This run uses the ASAP7 PDK with modified .lib files. The gates' delay, capacitance and power values were changed, so the results differ from those of the original ASAP7. The other PDK files (.lef, .gds, wire RC) are unchanged.

--- config.mk ---
export PLATFORM = asap7
export DESIGN_NAME = mem_access_unit
export DESIGN_NICKNAME = d
export VERILOG_FILES = /design/src/rtl/mem_access_unit.sv
export SDC_FILE = /design/constraint.sdc
export NUM_CORES = 1
export LEC_CHECK = 0
export BC_NLDM_LIB_FILES = /design/modified/asap7sc7p5t_AO_RVT_FF_nldm_211120.lib /design/modified/asap7sc7p5t_INVBUF_RVT_FF_nldm_220122.lib /design/modified/asap7sc7p5t_OA_RVT_FF_nldm_211120.lib /design/modified/asap7sc7p5t_SIMPLE_RVT_FF_nldm_211120.lib /design/modified/asap7sc7p5t_SEQ_RVT_FF_nldm_220123.lib
export BUFFER_PORTS_ARGS = -buffer_cell BUFx2_ASAP7_75t_R
export CAP_MARGIN = 10
export CORE_MARGIN = 2.5
export CORE_UTILIZATION = 54
export CORNER = BC
export DETAILED_ROUTE_END_ITERATION = 7
export GPL_TIMING_DRIVEN = 0
export PLACE_DENSITY = 0.81
export REMOVE_ABC_BUFFERS = 1
export SYNTH_ARGS = -nofsm -noshare
export SYNTH_HDL_FRONTEND = slang
export SYNTH_SLANG_ARGS = --single-unit
export TNS_END_PERCENT = 10
--- constraint.sdc ---
# times in ps, capacitances in fF
create_clock -name clk -period 160 [get_ports clk]
set_input_delay 32 -clock clk [delete_from_list [all_inputs] [get_ports clk]]
set_output_delay 32 -clock clk [all_outputs]
set_load 1 [all_outputs]
--- src/rtl/mem_access_unit.sv ---
// Initiator side of the 8-bit data memory: byte / 16-bit little-endian loads and stores
// split into single-byte beats. Optional macro: MAU_WRAP_ERR_EN (wide access at all-ones address errors out).
module mem_access_unit #(
    parameter int AW = 8,
    parameter int DW = 8
) (
    input  logic            clk,
    input  logic            rst_n,
    input  logic            req_valid,
    output logic            req_ready,
    input  logic            req_we,
    input  logic            req_wide,
    input  logic [AW-1:0]   req_addr,
    input  logic [2*DW-1:0] req_wdata,
    output logic            resp_valid,
    input  logic            resp_ready,
    output logic [2*DW-1:0] resp_rdata,
    output logic            resp_err,
    output logic [AW-1:0]   mem_addr,
    output logic            mem_write,
    output logic [DW-1:0]   mem_wdata,
    input  logic [DW-1:0]   mem_rdata,
    output logic [1:0]      dbg_state
);

    // Handshakes: a transfer happens on a rising edge where valid and ready are both high;
    // a response holds valid and data stable until resp_ready is seen.
    typedef enum logic [1:0] {
        IDLE  = 2'd0,
        BEAT0 = 2'd1,
        BEAT1 = 2'd2,
        RESP  = 2'd3
    } state_t;

    state_t          state_q;
    logic            we_q;
    logic            wide_q;
    logic [AW-1:0]   addr_q;
    logic [DW-1:0]   wdata_hi_q;
    logic [2*DW-1:0] rdata_q;
    logic            err_q;
    logic [AW-1:0]   mem_addr_q;
    logic            mem_write_q;
    logic [DW-1:0]   mem_wdata_q;
    logic            wrap_hit;

`ifdef MAU_WRAP_ERR_EN
    assign wrap_hit = req_wide & (&req_addr);
`else
    assign wrap_hit = 1'b0;
`endif

    always_ff @(posedge clk or negedge rst_n) begin
        if (!rst_n) begin
            state_q     <= IDLE;
            we_q        <= 1'b0;
            wide_q      <= 1'b0;
            addr_q      <= '0;
            wdata_hi_q  <= '0;
            rdata_q     <= '0;
            err_q       <= 1'b0;
            mem_addr_q  <= '0;
            mem_write_q <= 1'b0;
            mem_wdata_q <= '0;
        end else begin
            case (state_q)
                IDLE: begin
                    mem_write_q <= 1'b0;
                    if (req_valid) begin
                        we_q       <= req_we;
                        wide_q     <= req_wide;
                        addr_q     <= req_addr;
                        wdata_hi_q <= req_wdata[2*DW-1:DW];
                        rdata_q    <= '0;
                        if (wrap_hit) begin
                            // Wrapping wide access: no beat at all, straight to an error response.
                            err_q   <= 1'b1;
                            state_q <= RESP;
                        end else begin
                            mem_addr_q  <= req_addr;
                            mem_write_q <= req_we;
                            mem_wdata_q <= req_wdata[DW-1:0];
                            state_q     <= BEAT0;
                        end
                    end
                end
                BEAT0: begin
                    if (!we_q) rdata_q[DW-1:0] <= mem_rdata;
                    if (wide_q) begin
                        mem_addr_q  <= addr_q + AW'(1);
                        mem_wdata_q <= wdata_hi_q;
                        mem_write_q <= we_q;
                        state_q     <= BEAT1;
                    end else begin
                        mem_write_q <= 1'b0;
                        state_q     <= RESP;
                    end
                end
                BEAT1: begin
                    if (!we_q) rdata_q[2*DW-1:DW] <= mem_rdata;
                    mem_write_q <= 1'b0;
                    state_q     <= RESP;
                end
                RESP: begin
                    mem_write_q <= 1'b0;
                    if (resp_ready) begin
                        err_q   <= 1'b0;
                        state_q <= IDLE;
                    end
                end
                default: state_q <= IDLE;
            endcase
        end
    end

    assign req_ready  = (state_q == IDLE);
    assign resp_valid = (state_q == RESP);
    assign resp_rdata = resp_valid ? rdata_q : '0;
    assign resp_err   = err_q;
    assign mem_addr   = mem_addr_q;
    assign mem_write  = mem_write_q;
    assign mem_wdata  = mem_wdata_q;
    assign dbg_state  = state_q;

endmodule
--- asap7_excerpts/config.mk ---
# Excerpt of asap7/config.mk
# The design's config.mk overrides what is set with ?=.
export DONT_USE_CELLS          = *x1p*_ASAP7* *xp*_ASAP7*
export DONT_USE_CELLS          += SDF* ICG*
export PLACE_DENSITY ?= 0.60
export MIN_ROUTING_LAYER       ?= M2
export MIN_CLK_ROUTING_LAYER   ?= M4
export MAX_ROUTING_LAYER       ?= M7
--- asap7_excerpts/tech.lef ---
# Excerpt of asap7/lef/asap7_tech_1x_201209.lef
LAYER M2
  TYPE ROUTING ;
  DIRECTION HORIZONTAL ;
  WIDTH 0.018 ;
  PITCH 0.045 0.036 ;
END M2
LAYER M3
  TYPE ROUTING ;
  DIRECTION VERTICAL ;
  PITCH 0.036 ;
  WIDTH 0.018 ;
END M3
LAYER M4
  TYPE ROUTING ;
  DIRECTION HORIZONTAL ;
  PITCH 0.048 ;
  WIDTH 0.024 ;
END M4
LAYER M5
  TYPE ROUTING ;
  DIRECTION VERTICAL ;
  PITCH 0.048 ;
  WIDTH 0.024 ;
END M5
LAYER M6
  TYPE ROUTING ;
  DIRECTION HORIZONTAL ;
  PITCH 0.064 ;
  WIDTH 0.032 ;
END M6
LAYER M7
  TYPE ROUTING ;
  DIRECTION VERTICAL ;
  PITCH 0.064 ;
  WIDTH 0.032 ;
  TYPE ROUTING ;
  DIRECTION VERTICAL ;
END M7
# Excerpt of asap7/lef/asap7sc7p5t_28_R_1x_220121a.lef
SITE asap7sc7p5t
  CLASS CORE ;
  SIZE 0.054 BY 0.270 ;
END asap7sc7p5t
--- asap7_excerpts/setRC.tcl ---
# Excerpt of asap7/setRC.tcl
# Resistance in kohm and capacitance in fF, per um of wire. Final timing uses extracted values instead.
set_layer_rc -layer M2 -resistance 4.62311E-02 -capacitance 1.84542E-01
set_layer_rc -layer M3 -resistance 3.63251E-02 -capacitance 1.53955E-01
set_layer_rc -layer M4 -resistance 2.03083E-02 -capacitance 1.89434E-01
set_layer_rc -layer M5 -resistance 1.93005E-02 -capacitance 1.71593E-01
set_layer_rc -layer M6 -resistance 1.18619E-02 -capacitance 1.76146E-01
set_layer_rc -layer M7 -resistance 1.25311E-02 -capacitance 1.47030E-01
set_wire_rc -signal -resistance 3.23151E-02 -capacitance 1.73323E-01
set_wire_rc -clock -resistance 5.13971E-02 -capacitance 1.44549E-01
--- asap7_excerpts/modified/cells.lib ---
/* modified .lib: these are not the original PDK's values */
/* An excerpt, not the whole library; the values are the modified ones that the flow read. Cells:
   for some kinds of gate, the type with the most total area after synthesis of run 1. It also
   covers part of the worst setup path after synthesis of run 1. Delay tables are given for some
   arcs of that path, cut to the rows and columns near its slews and loads. Further tables are
   examples, with their first few index points only. Units and nominal conditions, the same in each
   file, are given once. Everything else is left out. */
/* /design/modified/asap7sc7p5t_AO_RVT_FF_nldm_211120.lib (modified) */
library (asap7sc7p5t_AO_RVT_FF_nldm_211120) {
  delay_model : table_lookup;
  capacitive_load_unit (1,ff);
  leakage_power_unit : "1pW";
  time_unit : "1ps";
  voltage_unit : "1V";
  nom_voltage : 0.77;
  lu_table_template (delay_template_7x7_x1) {
    variable_1 : input_net_transition;
    variable_2 : total_output_net_capacitance;
  }
  power_lut_template (power_template_7x7_x1) {
    variable_1 : input_transition_time;
    variable_2 : total_output_net_capacitance;
  }
  cell (AO21x1_ASAP7_75t_R) {
    area : 0.08748;
    leakage_power () {
      value : 39.3672;
    }
    pin (Y) {
      direction : output;
      function : "(A1 * A2) + (B)";
      timing () {
        related_pin : "A1";
        timing_sense : positive_unate;
        timing_type : combinational;
        cell_rise (delay_template_7x7_x1) {
          index_1 ("5, 10, 20");
          index_2 ("0.72, 1.44");
          values ( \
            "11.198, 13.2638", \
            "11.9953, 14.0645", \
            "13.3155, 15.4225" \
          );
        }
      }
      internal_power () {
        related_pin : "B";
        when : "(!A1 * !A2)";
        rise_power (power_template_7x7_x1) {
          index_1 ("5, 10, 20");
          index_2 ("0.72, 1.44");
          values ( \
            "0.0984048, 0.103034", \
            "0.0936798, 0.0974892", \
            "0.0909132, 0.0943663" \
          );
        }
      }
    }
    pin (A1) {
      direction : input;
      capacitance : 0.465006;
    }
    pin (A2) {
      direction : input;
      capacitance : 0.47563;
    }
    pin (B) {
      direction : input;
      capacitance : 0.475847;
    }
  }
}
/* /design/modified/asap7sc7p5t_INVBUF_RVT_FF_nldm_220122.lib (modified) */
library (asap7sc7p5t_INVBUF_RVT_FF_nldm_211120) {
  lu_table_template (delay_template_7x7_x1) {
    variable_1 : input_net_transition;
    variable_2 : total_output_net_capacitance;
  }
  power_lut_template (power_template_7x7_x1) {
    variable_1 : input_transition_time;
    variable_2 : total_output_net_capacitance;
  }
  cell (BUFx2_ASAP7_75t_R) {
    area : 0.0729;
    leakage_power () {
      value : 41.7497;
    }
    pin (Y) {
      direction : output;
      function : "A";
    }
    pin (A) {
      direction : input;
      capacitance : 0.392389;
    }
  }
  cell (BUFx3_ASAP7_75t_R) {
    area : 0.08748;
    pin (Y) {
      direction : output;
      function : "A";
      timing () {
        related_pin : "A";
        timing_sense : positive_unate;
        timing_type : combinational;
        cell_rise (delay_template_7x7_x1) {
          index_1 ("20, 40, 80");
          index_2 ("2.88, 5.76, 11.52, 23.04");
          values ( \
            "15.3956, 17.9471, 22.5795, 31.6324", \
            "18.5931, 21.1732, 25.8869, 34.8997", \
            "22.755, 25.4046, 30.1362, 39.2031" \
          );
        }
        cell_fall (delay_template_7x7_x1) {
          index_1 ("5, 10, 20");
          index_2 ("2.88, 5.76");
          values ( \
            "12.1314, 14.5218", \
            "13.5527, 15.9372", \
            "16.2635, 18.6525" \
          );
        }
      }
    }
    pin (A) {
      direction : input;
      capacitance : 0.471589;
    }
  }
  cell (BUFx6f_ASAP7_75t_R) {
    area : 0.1458;
    pin (Y) {
      direction : output;
      function : "A";
      timing () {
        related_pin : "A";
        timing_sense : positive_unate;
        timing_type : combinational;
        cell_fall (delay_template_7x7_x1) {
          index_1 ("5, 10, 20");
          index_2 ("5.76, 11.52, 23.04");
          values ( \
            "11.6978, 14.1097, 18.3881", \
            "13.186, 15.6156, 19.8854", \
            "15.9145, 18.2996, 22.5671" \
          );
        }
      }
    }
    pin (A) {
      direction : input;
      capacitance : 0.906549;
    }
  }
  cell (INVx1_ASAP7_75t_R) {
    area : 0.04374;
    leakage_power () {
      value : 21.5267;
    }
    pin (Y) {
      direction : output;
      function : "!A";
      timing () {
        related_pin : "A";
        timing_sense : negative_unate;
        timing_type : combinational;
        cell_rise (delay_template_7x7_x1) {
          index_1 ("5, 10");
          index_2 ("0.72, 1.44");
          values ( \
            "4.06697, 5.61338", \
            "5.22433, 6.9302" \
          );
        }
      }
      internal_power () {
        related_pin : "A";
        rise_power (power_template_7x7_x1) {
          index_1 ("5, 10");
          index_2 ("0.72, 1.44, 2.88");
          values ( \
            "0.142064, 0.146313, 0.149799", \
            "0.136783, 0.13934, 0.141928" \
          );
        }
      }
    }
    pin (A) {
      direction : input;
      capacitance : 0.64953;
    }
  }
}
/* /design/modified/asap7sc7p5t_OA_RVT_FF_nldm_211120.lib (modified) */
library (asap7sc7p5t_OA_RVT_FF_nldm_211120) {
  lu_table_template (delay_template_7x7_x1) {
    variable_1 : input_net_transition;
    variable_2 : total_output_net_capacitance;
  }
  cell (OA211x2_ASAP7_75t_R) {
    area : 0.11664;
    leakage_power () {
      value : 76.909;
    }
    pin (Y) {
      direction : output;
      function : "(A1 * B * C) + (A2 * B * C)";
      timing () {
        related_pin : "A1";
        timing_sense : positive_unate;
        timing_type : combinational;
        cell_rise (delay_template_7x7_x1) {
          index_1 ("5, 10");
          index_2 ("1.44, 2.88");
          values ( \
            "22.2629, 25.58", \
            "23.8955, 27.1026" \
          );
        }
      }
    }
    pin (A1) {
      direction : input;
      capacitance : 0.465403;
    }
    pin (A2) {
      direction : input;
      capacitance : 0.49056;
    }
    pin (B) {
      direction : input;
      capacitance : 0.375835;
    }
    pin (C) {
      direction : input;
      capacitance : 0.384644;
    }
  }
}
/* /design/modified/asap7sc7p5t_SIMPLE_RVT_FF_nldm_211120.lib (modified) */
library (asap7sc7p5t_SIMPLE_RVT_FF_nldm_250407) {
  lu_table_template (delay_template_7x7) {
    variable_1 : input_net_transition;
    variable_2 : total_output_net_capacitance;
  }
  cell (AND2x2_ASAP7_75t_R) {
    area : 0.08748;
    cell_leakage_power : 63.9726;
    leakage_power () {
      value : 63.9726;
    }
    pin (Y) {
      direction : output;
      function : "(A * B)";
      timing () {
        related_pin : "B";
        timing_sense : positive_unate;
        timing_type : combinational;
        cell_rise (delay_template_7x7) {
          index_1 ("5, 10, 20, 40");
          index_2 ("1.44, 2.88");
          values ( \
            "15.7168, 18.4291", \
            "17.288, 19.9885", \
            "20.1679, 22.8671", \
            "23.976, 26.7297" \
          );
        }
      }
    }
    pin (A) {
      direction : input;
      capacitance : 0.554216;
    }
    pin (B) {
      direction : input;
      capacitance : 0.565471;
    }
  }
  cell (NAND2x1_ASAP7_75t_R) {
    area : 0.08748;
    cell_leakage_power : 58.4182;
    leakage_power () {
      value : 58.4182;
    }
    pin (Y) {
      direction : output;
      function : "(!A) + (!B)";
      timing () {
        related_pin : "A";
        timing_sense : negative_unate;
        timing_type : combinational;
        cell_rise (delay_template_7x7) {
          index_1 ("5, 10");
          index_2 ("0.72, 1.44, 2.88");
          values ( \
            "9.84877, 12.3916, 17.3346", \
            "11.9304, 14.4884, 19.465" \
          );
        }
      }
    }
    pin (A) {
      direction : input;
      capacitance : 1.00345;
    }
    pin (B) {
      direction : input;
      capacitance : 1.00491;
    }
  }
  cell (NOR2x1_ASAP7_75t_R) {
    area : 0.08748;
    cell_leakage_power : 20.6428;
    leakage_power () {
      value : 20.6428;
    }
    pin (Y) {
      direction : output;
      function : "(!A * !B)";
      timing () {
        related_pin : "B";
        timing_sense : negative_unate;
        timing_type : combinational;
        cell_rise (delay_template_7x7) {
          index_1 ("10, 20");
          index_2 ("1.44, 2.88, 5.76, 11.52");
          values ( \
            "8.10989, 11.3913, 17.8038, 30.5005", \
            "10.2362, 14.0768, 20.5211, 33.243" \
          );
        }
      }
    }
    pin (A) {
      direction : input;
      capacitance : 0.838869;
    }
    pin (B) {
      direction : input;
      capacitance : 0.850226;
    }
  }
  cell (OR3x1_ASAP7_75t_R) {
    area : 0.08748;
    cell_leakage_power : 61.1576;
    leakage_power () {
      value : 61.1576;
    }
    pin (Y) {
      direction : output;
      function : "(A) + (B) + (C)";
      timing () {
        related_pin : "A";
        timing_sense : positive_unate;
        timing_type : combinational;
        cell_rise (delay_template_7x7) {
          index_1 ("5, 10, 20");
          index_2 ("0.72, 1.44");
          values ( \
            "6.69031, 8.08429", \
            "7.63277, 9.02852", \
            "8.92011, 10.336" \
          );
        }
      }
    }
    pin (A) {
      direction : input;
      capacitance : 0.549104;
    }
    pin (B) {
      direction : input;
      capacitance : 0.515077;
    }
    pin (C) {
      direction : input;
      capacitance : 0.542865;
    }
  }
  cell (TIEHIx1_ASAP7_75t_R) {
    area : 0.04374;
    cell_leakage_power : 0.622689;
    leakage_power () {
      value : 0.622689;
    }
    pin (H) {
      direction : output;
      function : "1";
    }
  }
  cell (XOR2x2_ASAP7_75t_R) {
    area : 0.16038;
    cell_leakage_power : 137.216;
    leakage_power () {
      value : 137.216;
    }
    pin (Y) {
      direction : output;
      function : "(A * !B) + (!A * B)";
      timing () {
        related_pin : "A";
        timing_sense : non_unate;
        timing_type : combinational;
        cell_rise (delay_template_7x7) {
          index_1 ("5, 10, 20");
          index_2 ("1.44, 2.88, 5.76");
          values ( \
            "26.7568, 29.7514, 34.849", \
            "28.4565, 31.4558, 36.5524", \
            "31.4124, 34.4142, 39.514" \
          );
        }
      }
    }
    pin (A) {
      direction : input;
      capacitance : 0.796661;
    }
    pin (B) {
      direction : input;
      capacitance : 0.865392;
    }
  }
}
/* /design/modified/asap7sc7p5t_SEQ_RVT_FF_nldm_220123.lib (modified) */
library (asap7sc7p5t_SEQ_RVT_FF_nldm_220123) {
  lu_table_template (delay_template_7x7) {
    variable_1 : input_net_transition;
    variable_2 : total_output_net_capacitance;
  }
  power_lut_template (passive_power_template_7x1) {
    variable_1 : input_transition_time;
  }
  cell (DFFASRHQNx1_ASAP7_75t_R) {
    area : 0.37908;
    leakage_power () {
      value : 154.444;
    }
    pin (QN) {
      direction : output;
      function : "IQN";
      timing () {
        related_pin : "CLK";
        timing_sense : non_unate;
        timing_type : rising_edge;
        cell_fall (delay_template_7x7) {
          index_1 ("5, 10");
          index_2 ("0.72, 1.44, 2.88");
          values ( \
            "27.3918, 30.3305, 35.0675", \
            "28.541, 31.4834, 36.2209" \
          );
        }
      }
    }
    pin (CLK) {
      direction : input;
      capacitance : 0.362269;
      internal_power () {
        when : "(!D * !RESETN * !SETN * !QN)";
        rise_power (passive_power_template_7x1) {
          index_1 ("5, 10, 20");
          values ( \
            "0.317775, 0.313177, 0.308723" \
          );
        }
      }
    }
    pin (D) {
      direction : input;
      capacitance : 0.448869;
    }
    pin (RESETN) {
      direction : input;
      capacitance : 0.578094;
    }
    pin (SETN) {
      direction : input;
      capacitance : 0.838411;
    }
    ff (IQN,IQNN) {
      clear : "!SETN";
      clocked_on : "CLK";
      next_state : "!D";
      preset : "!RESETN";
    }
  }
}
(results with the modified .lib)
* The excerpt's cells in the synthesized netlist of run 1 *
instances and area
  cell type                      count  area (µm²)
  DFFASRHQNx1                    53     20.091
  AO21x1                         26     2.274
  INVx1                          46     2.012
  AND2x2                         20     1.750
  NOR2x1                         19     1.662
  BUFx2                          22     1.604
  OA211x2                        9      1.050
  OR3x1                          12     1.050
  BUFx3                          5      0.437
  XOR2x2                         2      0.321
  BUFx6f                         2      0.292
  NAND2x1                        2      0.175
  TIEHIx1                        1      0.044
  types not in the excerpt (18)  53     6.299
  total                          272    39.060

* Cell delays on the worst setup path before layout of run 1 *
Ideal clock, no wire load.

launch
  path kind = reg2out
  clock arrival at the launching flip-flop = 0.0 ps

arc by arc
  cell type    timing arc  edges       input slew (ps)  fanout  load (fF)  cell delay (ps)  arrival at the output (ps)
  DFFASRHQNx1  CLK->QN     rise->fall  0.0              3       2.70       33.3             33.3
  BUFx6f       A->Y        fall->fall  19.4             10      6.94       16.2             49.6
  BUFx3        A->Y        fall->fall  8.5              10      5.35       15.2             64.7
  NOR2x1       B->Y        fall->rise  10.7             10      5.55       17.5             82.3
  BUFx3        A->Y        rise->rise  30.6             10      6.77       20.5             102.7
  AND2x2       B->Y        rise->rise  15.1             1       1.00       17.9             120.7

at the end point
  arrival time = 120.7 ps
  required time = 128.0 ps
  setup slack = 7.3 ps

(results with the modified .lib)
==> results of run 1 <==
per-layer routing:
layer,share of wire,GRT usage
M2,0.33,0.109
M3,0.44,0.105
M4,0.12,0.0295
M5,0.11,0.0390
M6,0,0
M7,0,0
path summary, 6_finish.rpt:
path                            cells past startpoint       endpoint         start  slack (ps)
worst max-delay path                                6   mem_wdata[4]  dbg_state[0]      -0.005
worst min-delay path                                2   dbg_state[0]    resp_ready           5
worst max register to register                      6   mem_wdata[4]  dbg_state[0]      -0.005
worst min register to register                      1   mem_wdata[2]  mem_wdata[2]          29
max in group asynchronous                           1  wdata_hi_q[3]         rst_n         114
min in group asynchronous                           1  wdata_hi_q[0]         rst_n          21
power groups by stage:
stage | Clock (mW) | Sequential (mW) | Combinational [mW]
2_1_floorplan | 0 | 0.983 | 0.693
6_report | 0.176 | 0.959 | 1.12
4_1_cts | 0.179 | 0.960 | 1.13
3_5_place_dp | 0 | 1.01 | 0.987
5_1_grt | 0.190 | 0.975 | 1.19
3_3_place_gp | 0 | 1.01 | 0.970
cell usage in the layout (no fill, tap or decap), drive strengths merged, types with 4 or more instances in the layout:
master and count:
AND2 20, AO21 27, AO22 8, AO32 14
AOI21 10, BUF 90, DFFASRHQN 53, INV 50
NOR2 20, OA21 4, OA211 9, OAI21 4
OR3 12, TIEHI 53
registers in the layout (all words and copies together) (netlist names):
name / cells
rdata_q: 16
addr_q: 8
mem_addr: 8
mem_wdata: 8
wdata_hi_q: 8
dbg_state: 2
mem_write: 1
we_q: 1
wide_q: 1
cell families (layout without fill, tap and decap cells):
logic type | after synthesis | in the layout | share of synthesized area
xor gates and xnor gates | 3 | 3 | 0.0123
and+or+nand+nor | 60 | 60 | 0.142
DFF | 53 | 53 | 0.514
buffers and inverters | 76 | 140 | 0.113
other | 2 | 54 | 0.00224
AOI/OAI and AO/OA | 78 | 78 | 0.216
metrics by stage:
step / worst slack, ps / setup TNS [ps] / total power, mW / util
after global placement: -44.7 / -1267 / 1.98 / 0.676
after detailed placement: -45.5 / -1341 / 2.00 / 0.676
after CTS: -0.302 / -1.25 / 2.27 / 0.703
after global routing: -5.91 / -116 / 2.36 / 0.704
final: -0.00468 / -0.00468 / 2.25 / 0.704
after floorplan: -19.9 / -188 / 1.68 / -
area by class of cell:
cell class | count | share of cell area
multi-input cells | 141 | 0.305
tie cells | 54 | 0.0492
repair buffers | 85 | 0.136
clock inverters | 3 | 0.00364
inverters | 47 | 0.0434
clock buffers | 5 | 0.00759
flip-flops and latches | 53 | 0.418
well taps | 60 | 0.0364
critical path, stage by stage (launching register included):
cell and delay [ps]:
DFFASRHQNx1 39, BUFx6f 15, BUFx3 13, NOR2x2 10, OA21x2 28, OA211x2 34, AOI21x1 8
what timing repair did:
item                                    4_1_cts  5_1_grt
pin swaps                                     2        4
resized for setup                             5        2
setup buffers                                11        0
cloned                                        0        0
endpoints found under the setup margin       62       25
hold endpoints to repair                      0        0
==> qor.csv, run 1 <==
metric,value,unit
crit_arrival,182,ps
core.rowCount,30,
final.setup_skew,3.21,ps
criticalPathCategory,reg -> reg,
finalSetupViolations,1,
route.final.wire_length,861,microns
comb_power_share,0.496,
numPlacedInstances,429,
setup_repair_after_global_routing_missed_its_margin,yes,
chipHeight,13.5,microns
post-synth-top-area-fraction,0.514,
violations_in_the_final_reports,setup timing,
postRouteAntennaNets,0,
m3RoutedLength,375,microns
portBuffers,74,
grt_start_max_net_pins,54,
internal_power,1.47,mW
m2_wire_length,286,microns
critical_path.startpoint_type,flop,
fmax,6250,MHz
global_route.overflow_total,0,
critical_path_required,182,ps
die_ar,182,sq um
final_cells,448,
initial_utilization,0.572,
grt_pass1_vias,2710,
final_layout_size_suffix_gt1_frac,0.351,
fin_area,48.0,sq um
floorplan.io_pins,76,
netSwitchingFraction,0.348,
dpl-instance-area,46.1,sq um
first_iter_violations,67,
routabilityCongestion,0.525,
layout_setup_ws,-0.00468,ps
synthMostInstantiatedCell,DFFASRHQNx1,
synth_area_leader_cell,DFFASRHQNx1,
worst_ir_drop_vdd,12.1,mV
ys.warnings.count,1,
m4RoutedLength,105,microns
worst-slew-pin-transition,121,ps
route.detailed.vias_per_inst,6.16,
finish.net_count,425,
post_synth_main_area_contributors,"DFFASRHQNx1 (51%), AO21x1 (5.8%), INVx1 (5.2%)",
gr-usage-all-layers,0.0570,
tritoncts_num_sinks,53,
post_synthesis_sequential_area_ratio,0.514,
multiInputGateArea,14.7,sq um
sequential_cell_area,20.1,sq um
synthCells,272,
wl_per_cell,1.92,microns
synthesis.area_per_instance,0.144,sq um
status,"complete, but fails checks",
clk_path_buf_depth,2,
vias,2761,
synth.lib_cells_used.distinct,31,
die_x,13.5,microns
tritoncts,built,
postSynth.asyncResetShare,1.00,
postSynthRegisterBits,53,
global_route_wire_length_before_repair,1330,microns
slew_headroom,0.622,
endpoint_type_of_the_worst_setup_path,flop,
timing_max_transition_violations_final,0,
netSwitchingPower,0.783,mW
first_pass_iters,4,
post-route-drc-count,0,
coreArea,68.2,sq um
finalCriticalPeriod,160,ps
synth_ff_type,DFFASRHQNx1,
antennaDiodeCount,0,
timing_hold_violations_final,0,
area_growth_syn_to_layout,23.0,%
cts_hold_buf,0,
clk_transition_reported_paths,26,ps
yosys-top-cells-count,"DFFASRHQNx1 (53), INVx1 (46), AO21x1 (26)",
critical_path.max_fanout,8,
seqPwrFrac,0.426,
share_clk_of_total_power,0.078,
period_share,1.00,
detailedPlacementHpwl,649,microns
hold_class,in -> reg,
tritoncts.num_buffers,5,
netlist_area,39.1,sq um
worst_hold_slack,4.52,ps
max_cap_violations,0,
cts_root_buf,BUFx2,
power_density,46800,nW/um^2
fillCellCount,396,
clock_latency,33,ps
leakage,14.0,nW
cts-htree-levels,2,
Power figures use the tool's default switching activity.
==> run 2: changes to the inputs <==
REMOVE_ABC_BUFFERS = unset   (was 1)
(results with the modified .lib)
==> run 2 against run 1 <==
Compared with the run above: critical path depth decreased by 1; via count increased by 3.9%; largest power group unchanged; sequential share of layout area decreased by 1.6 points; die area unchanged; the run still ends with setup timing unresolved; sequential power decreased by 2%; critical path type is now reg -> out; hold slack improved by 1.0 ps; flip-flop and latch count unchanged; non-clock buffer count increased by 24; first-iteration DRC count increased by 39%.
==> qor.csv, run 2 (same netlist as run 1, synthesis figures left out) <==
metric,value,unit,change
floorplan.io_pins,76,,unchanged
largest_register_ffs,16,,unchanged
clk_transition_reported_paths,21,ps,was 26 ps
layout_setup_ws,-1.87,ps,was -0.00468 ps
criticalPathCategory,reg -> out,,was reg -> reg
netSwitchingPower,0.801,mW,was 0.783 mW
global_route.overflow_total,0,,unchanged
period_share,1.01,,was 1.00
slew_headroom,0.607,,was 0.622
worstSetupEndpoint,resp_rdata[4],,was mem_wdata[4]
seqPwrFrac,0.389,,was 0.426
comb_power_share,0.534,,was 0.496
global_route_wire_length_before_repair,1380,microns,was 1330 microns
crit-reg2reg-capture,mem_wdata[2],,was mem_wdata[4]
worst_ir_drop_vdd,11.2,mV,was 12.1 mV
leakage,14.5,nW,was 14.0 nW
r2r_slack,6,ps,was -0.005 ps
layout_commonest_cell,BUFx2,,unchanged
critical_path.max_fanout,9,,was 8
coreArea,68.2,sq um,unchanged
fillCellCount,378,,was 396
fmax,6180,MHz,was 6250 MHz
final_layout_size_suffix_gt1_frac,0.384,,was 0.351
grt_start_max_net_pins,54,,unchanged
top_register,rdata_q,,unchanged
max_cap_violations,0,,unchanged
status,"complete, but fails checks",,unchanged
portBuffers,74,,unchanged
setup_repair_after_global_routing_missed_its_margin,yes,,unchanged
antennaDiodeCount,0,,unchanged
chipHeight,13.5,microns,unchanged
core.rowCount,30,,unchanged
finalSetupViolations,8,,was 1
tritoncts_num_sinks,53,,unchanged
timing_hold_violations_final,0,,unchanged
internal_power,1.61,mW,was 1.47 mW
finish.net_count,449,,was 425
vias,2869,,"was 2,761"
gr-usage-all-layers,0.0595,,was 0.0570
crit_arrival,130,ps,was 182 ps
critical_path.startpoint,dbg_state[1],,was dbg_state[0]
post-route-drc-count,0,,unchanged
hold_class,in -> reg,,unchanged
tritoncts.num_buffers,5,,unchanged
detailedPlacementHpwl,698,microns,was 649 microns
finalCriticalPeriod,162,ps,was 160 ps
worst_hold_slack,5.57,ps,was 4.52 ps
wl_per_cell,1.90,microns,was 1.92 microns
cts_root_buf,BUFx2,,unchanged
final_cells,471,,was 448
final.setup_skew,3.05,ps,was 3.21 ps
critical_path_required,128,ps,was 182 ps
die_ar,182,sq um,unchanged
area_growth_syn_to_layout,27.9,%,was 23.0%
grt_pass1_vias,2594,,"was 2,710"
postRouteAntennaNets,0,,unchanged
postLayoutCoreUtil,0.732,,was 0.704
final_cell_mix,"BUFx2 (100), DFFASRHQNx1 (53), TIEHIx1 (53), INVx1 (46), AO21x1 (26)",,"was BUFx2 (78), DFFASRHQNx1 (53), TIEHIx1 (53), INVx1 (45), AO21x1 (26)"
cts-htree-levels,2,,unchanged
route.final.wire_length,894,microns,was 861 microns
clk_path_buf_depth,2,,unchanged
tritoncts,built,,unchanged
worst_r2r_startpoint,dbg_state[0],,unchanged
route.detailed.vias_per_inst,6.09,,was 6.16
worst_r2r_path_depth,6,,unchanged
endpoint_type_of_the_worst_setup_path,output port,,was flop
netSwitchingFraction,0.332,,was 0.348
totalPowerFinal,2.42,mW,was 2.25 mW
die_x,13.5,microns,unchanged
numPlacedInstances,458,,was 429
clock_latency,33,ps,about the same
timing_max_transition_violations_final,0,,unchanged
cts_hold_buf,0,,unchanged
critical_path.startpoint_type,flop,,unchanged
power_density,48300,nW/um^2,"was 46,800 nW/um^2"
worst-slew-pin-transition,126,ps,was 121 ps
share_clk_of_total_power,0.077,,was 0.078
routabilityCongestion,0.545,,was 0.525
violations_in_the_final_reports,setup timing,,unchanged
initial_utilization,0.572,,unchanged
first_iter_violations,93,,was 67
first_pass_iters,4,,unchanged
==> run 2: cell types whose count changed in the layout (fill, tap and decap cells not counted), sizes merged <==
| cell | change |
|---|---|
| BUF | +26 |
| INV | -3 |
==> run 2: per-stage QoR <==
stage | setup TNS [ps] | setup slack (ps) | instance area (sq um)
after floorplan | 0 | 7.34 | 41.3
after global placement | -113 | -16.1 | 48.5
after detailed placement | -120 | -17.2 | 48.5
after CTS | 0 | 0.0765 | 49.7
after global routing | -122 | -8.27 | 50.0
final | -7.74 | -1.87 | 50.0
==> run 2: how the worst min path moves through the flow <==
stage	startpoint	end	slack, ps	depth (start not counted)
3_3_place_gp	mem_wdata[2]	mem_wdata[2]	29	1
4_1_cts	resp_ready	dbg_state[0]	4	2
5_1_grt	resp_ready	dbg_state[0]	2	2
2_1_floorplan	rst_n	addr_q[0]	19	0
3_5_place_dp	mem_wdata[2]	mem_wdata[2]	29	1
6_report	resp_ready	dbg_state[0]	6	2
==> run 2: area by class of cell <==
cell class / count / area (sq um) / area share
tie: 54 / 2.36 / 0.0473
multi-input combinational: 141 / 14.6 / 0.292
tap: 60 / 1.75 / 0.0350
clock buffer: 7 / 0.554 / 0.0111
inverter: 47 / 2.07 / 0.0414
timing repair buffer: 81 / 6.07 / 0.121
sequential: 53 / 20.1 / 0.402
buffer: 28 / 2.45 / 0.0490
==> run 2: critical path, cell delays in order, from the launching register on <==
cell and delay, ps:
DFFASRHQNx1 35, BUFx6f 13, NOR2x2 7, BUFx6f 12, AND2x2 16, BUFx2 11
==> run 2: repair_timing <==
action	4_1_cts	5_1_grt
pin swaps	0	1
gates resized for setup	8	5
setup buffers	6	1
endpoints found under the setup margin	18	36
==> run 2: metal layers <==
| layer | track usage | share of wire | wire length (microns) |
|---|---|---|---|
| M7 | 0 | 0 | 0 |
| M3 | 0.101 | 0.42 | 379 |
| M4 | 0.0322 | 0.14 | 127 |
| M5 | 0.0357 | 0.10 | 90 |
| M6 | 0 | 0 | 0 |
| M2 | 0.126 | 0.33 | 297 |
==> run 2: power by group through the flow <==
stage | sequential (mW) | combinational, mW | clock (mW)
6_report | 0.940 | 1.29 | 0.186
3_5_place_dp | 0.959 | 1.21 | 0
3_3_place_gp | 0.956 | 1.20 | 0
4_1_cts | 0.939 | 1.28 | 0.189
5_1_grt | 0.953 | 1.37 | 0.203
2_1_floorplan | 0.941 | 0.900 | 0
==> run 3: changes to the inputs <==
CORE_UTILIZATION = 38   (was 54)
PLACE_DENSITY = unset   (was 0.81)
(results with the modified .lib)
==> run 3 against run 2 <==
Compared with the run above: the flow now finishes without violations; final cell count is 3.2% higher; hold slack worse by 0.80 ps; non-clock buffer count increased by 3; critical path depth unchanged; final area is 1.5% higher; clock skew up 0.098 ps; count of clock-buffer cells in the layout unchanged; register-to-register slack lost 3 ps; combinational power hardly changed; routed wire length increased by 6.8%; highest routed layer unchanged.
==> qor.csv, run 3 (same netlist as run 1, synthesis figures left out) <==
metric,value,unit,change
antennaDiodeCount,0,,unchanged
worst_r2r_startpoint,dbg_state[0],,unchanged
hold_class,in -> reg,,unchanged
die_x,15.1,microns,was 13.5 microns
core.rowCount,36,,was 30
routabilityCongestion,0.546,,was 0.545
clock_latency,33,ps,about the same
share_clk_of_total_power,0.077,,about the same
status,"finished, final reports clean",,"was complete, but fails checks"
final.setup_skew,3.15,ps,was 3.05 ps
max_cap_violations,0,,unchanged
largest_register_ffs,16,,unchanged
route.final.wire_length,955,microns,was 894 microns
timing_hold_violations_final,0,,unchanged
setup_repair_after_global_routing_missed_its_margin,yes,,unchanged
final_layout_size_suffix_gt1_frac,0.386,,was 0.384
global_route_wire_length_before_repair,1450,microns,was 1380 microns
wl_per_cell,1.97,microns,was 1.90 microns
grt_pass1_vias,2780,,"was 2,594"
netSwitchingFraction,0.330,,was 0.332
grt_start_max_net_pins,54,,unchanged
gr-usage-all-layers,0.0503,,was 0.0595
crit-reg2reg-capture,mem_wdata[2],,unchanged
coreArea,98.2,sq um,was 68.2 sq um
clk_path_buf_depth,2,,unchanged
global_route.overflow_total,0,,unchanged
netSwitchingPower,0.808,mW,was 0.801 mW
critical_path.max_fanout,9,,unchanged
tritoncts.num_buffers,5,,unchanged
layout_setup_ws,0.569,ps,was -1.87 ps
portBuffers,74,,unchanged
critical_path_required,128,ps,about the same
worst_r2r_path_depth,6,,unchanged
first_pass_iters,2,,was 4
dpl-instance-area,48.8,sq um,was 48.5 sq um
area_growth_syn_to_layout,29.8,%,was 27.9%
endpoint_type_of_the_worst_setup_path,output port,,unchanged
seqPwrFrac,0.384,,was 0.389
critical_path.startpoint_type,flop,,unchanged
power_density,48200,nW/um^2,"was 48,300 nW/um^2"
slew_headroom,0.601,,was 0.607
fin_setup_tns,0,ps,was -7.74 ps
cts_root_buf,BUFx2,,unchanged
period_share,0.996,,was 1.01
cts-htree-levels,2,,unchanged
initial_utilization,0.398,,was 0.572
criticalPathCategory,reg -> out,,unchanged
first_iter_violations,49,,was 93
m4RoutedLength,124,microns,was 127 microns
tritoncts_num_sinks,53,,unchanged
vias,2906,,"was 2,869"
layout_commonest_cell,BUFx2,,unchanged
clk_transition_reported_paths,24,ps,was 21 ps
internal_power,1.64,mW,was 1.61 mW
numPlacedInstances,470,,was 458
critical_path.startpoint,dbg_state[0],,was dbg_state[1]
post-route-drc-count,0,,unchanged
die_ar,229,sq um,was 182 sq um
final_cell_mix,"BUFx2 (98), DFFASRHQNx1 (53), TIEHIx1 (53), INVx1 (46), AO21x1 (26)",,"was BUFx2 (100), DFFASRHQNx1 (53), TIEHIx1 (53), INVx1 (46), AO21x1 (26)"
leakage,14.8,nW,was 14.5 nW
m3RoutedLength,415,microns,was 379 microns
route.detailed.vias_per_inst,5.98,,was 6.09
tritoncts,built,,unchanged
worstSetupEndpoint,resp_rdata[0],,was resp_rdata[4]
r2r_slack,3,ps,was 6 ps
floorplan.io_pins,76,,unchanged
finalSetupViolations,0,,was 8
m2_wire_length,329,microns,was 297 microns
crit_arrival,127,ps,was 130 ps
final_cells,486,,was 471
fin_area,50.7,sq um,was 50.0 sq um
postRouteAntennaNets,0,,unchanged
detailedPlacementHpwl,737,microns,was 698 microns
finalCriticalPeriod,159,ps,was 162 ps
timing_max_transition_violations_final,0,,unchanged
comb_power_share,0.539,,was 0.534
worst-slew-pin-transition,128,ps,was 126 ps
chipHeight,15.1,microns,was 13.5 microns
fmax,6270,MHz,was 6180 MHz
finish.net_count,452,,was 449
preCtsSetupSlack,-17.8,ps,was -17.2 ps
top_register,rdata_q,,unchanged
worst_ir_drop_vdd,10.7,mV,was 11.2 mV
==> run 3: cell types whose count changed in the layout (fill, tap and decap cells not counted) <==
cell    previous run  this run
AND2x2            19        18
BUFx6f             6         7
BUFx2            100        98
AND3x2             1         0
AND3x1             0         1
AND2x4             1         2
BUFx3              9        13
==> run 3: worst max-delay path: stages (launching register included) <==
cell and delay [ps]:
DFFASRHQNx1 35, BUFx6f 13, NOR2x2 6, BUFx6f 12
AND2x2 16, BUFx2 12
==> run 3: worst min-delay path by stage <==
| stage | cells after the start | slack (ps) | endpoint | from |
|---|---|---|---|---|
| 6_report | 2 | 5 | dbg_state[0] | resp_ready |
| 5_1_grt | 2 | 3 | dbg_state[0] | resp_ready |
| 4_1_cts | 2 | 3 | dbg_state[0] | resp_ready |
| 3_5_place_dp | 1 | 29 | mem_wdata[7] | mem_wdata[7] |
| 3_3_place_gp | 1 | 29 | mem_wdata[3] | mem_wdata[3] |
| 2_1_floorplan | 0 | 19 | addr_q[0] | rst_n |
==> run 3: per-stage QoR <==
step                hold WS [ps]  utilization  power (mW)
finish                      4.76        0.516        2.45
global route                2.58        0.516        2.57
CTS                         3.19        0.512        2.44
detailed placement          28.9        0.497        2.18
global placement            28.6        0.497        2.17
floorplan                   19.3            -        1.84
==> run 3: what timing repair did <==
| item | in CTS | in global routing |
|---|---|---|
| resized for setup | 9 | 5 |
| hold buffers | 0 | 0 |
| pin swaps | 1 | 2 |
| setup buffers | 7 | 3 |
| gates cloned | 0 | 0 |
| endpoints found under the setup margin | 18 | 28 |
==> run 3: power groups by stage <==
| stage | sequential (mW) | clock [mW] | combinational [mW] |
|---|---|---|---|
| 2_1_floorplan | 0.941 | 0 | 0.900 |
| 3_3_place_gp | 0.958 | 0 | 1.21 |
| 3_5_place_dp | 0.960 | 0 | 1.22 |
| 4_1_cts | 0.939 | 0.194 | 1.30 |
| 5_1_grt | 0.953 | 0.205 | 1.41 |
| 6_report | 0.938 | 0.188 | 1.32 |
==> run 3: final cells by class <==
| cell class | instances | area, sq um |
|---|---|---|
| Buffer | 28 | 2.39 |
| Sequential cell | 53 | 20.1 |
| Tie cell | 54 | 2.36 |
| Clock buffer | 7 | 0.554 |
| Tap cell | 72 | 2.10 |
| Inverter | 47 | 2.07 |
| Multi-Input combinational cell | 141 | 14.7 |
| Fill cell | 566 | 47.5 |
| Timing Repair Buffer | 84 | 6.47 |
==> run 3: routing by layer <==
layer  track usage  vias up  part of all wire
M7               0        -                 0
M6               0        0                 0
M5          0.0278        0             0.090
M4          0.0316       51              0.13
M3          0.0921      188              0.43
M2          0.0973     1553              0.34
M1               -     1114                 -
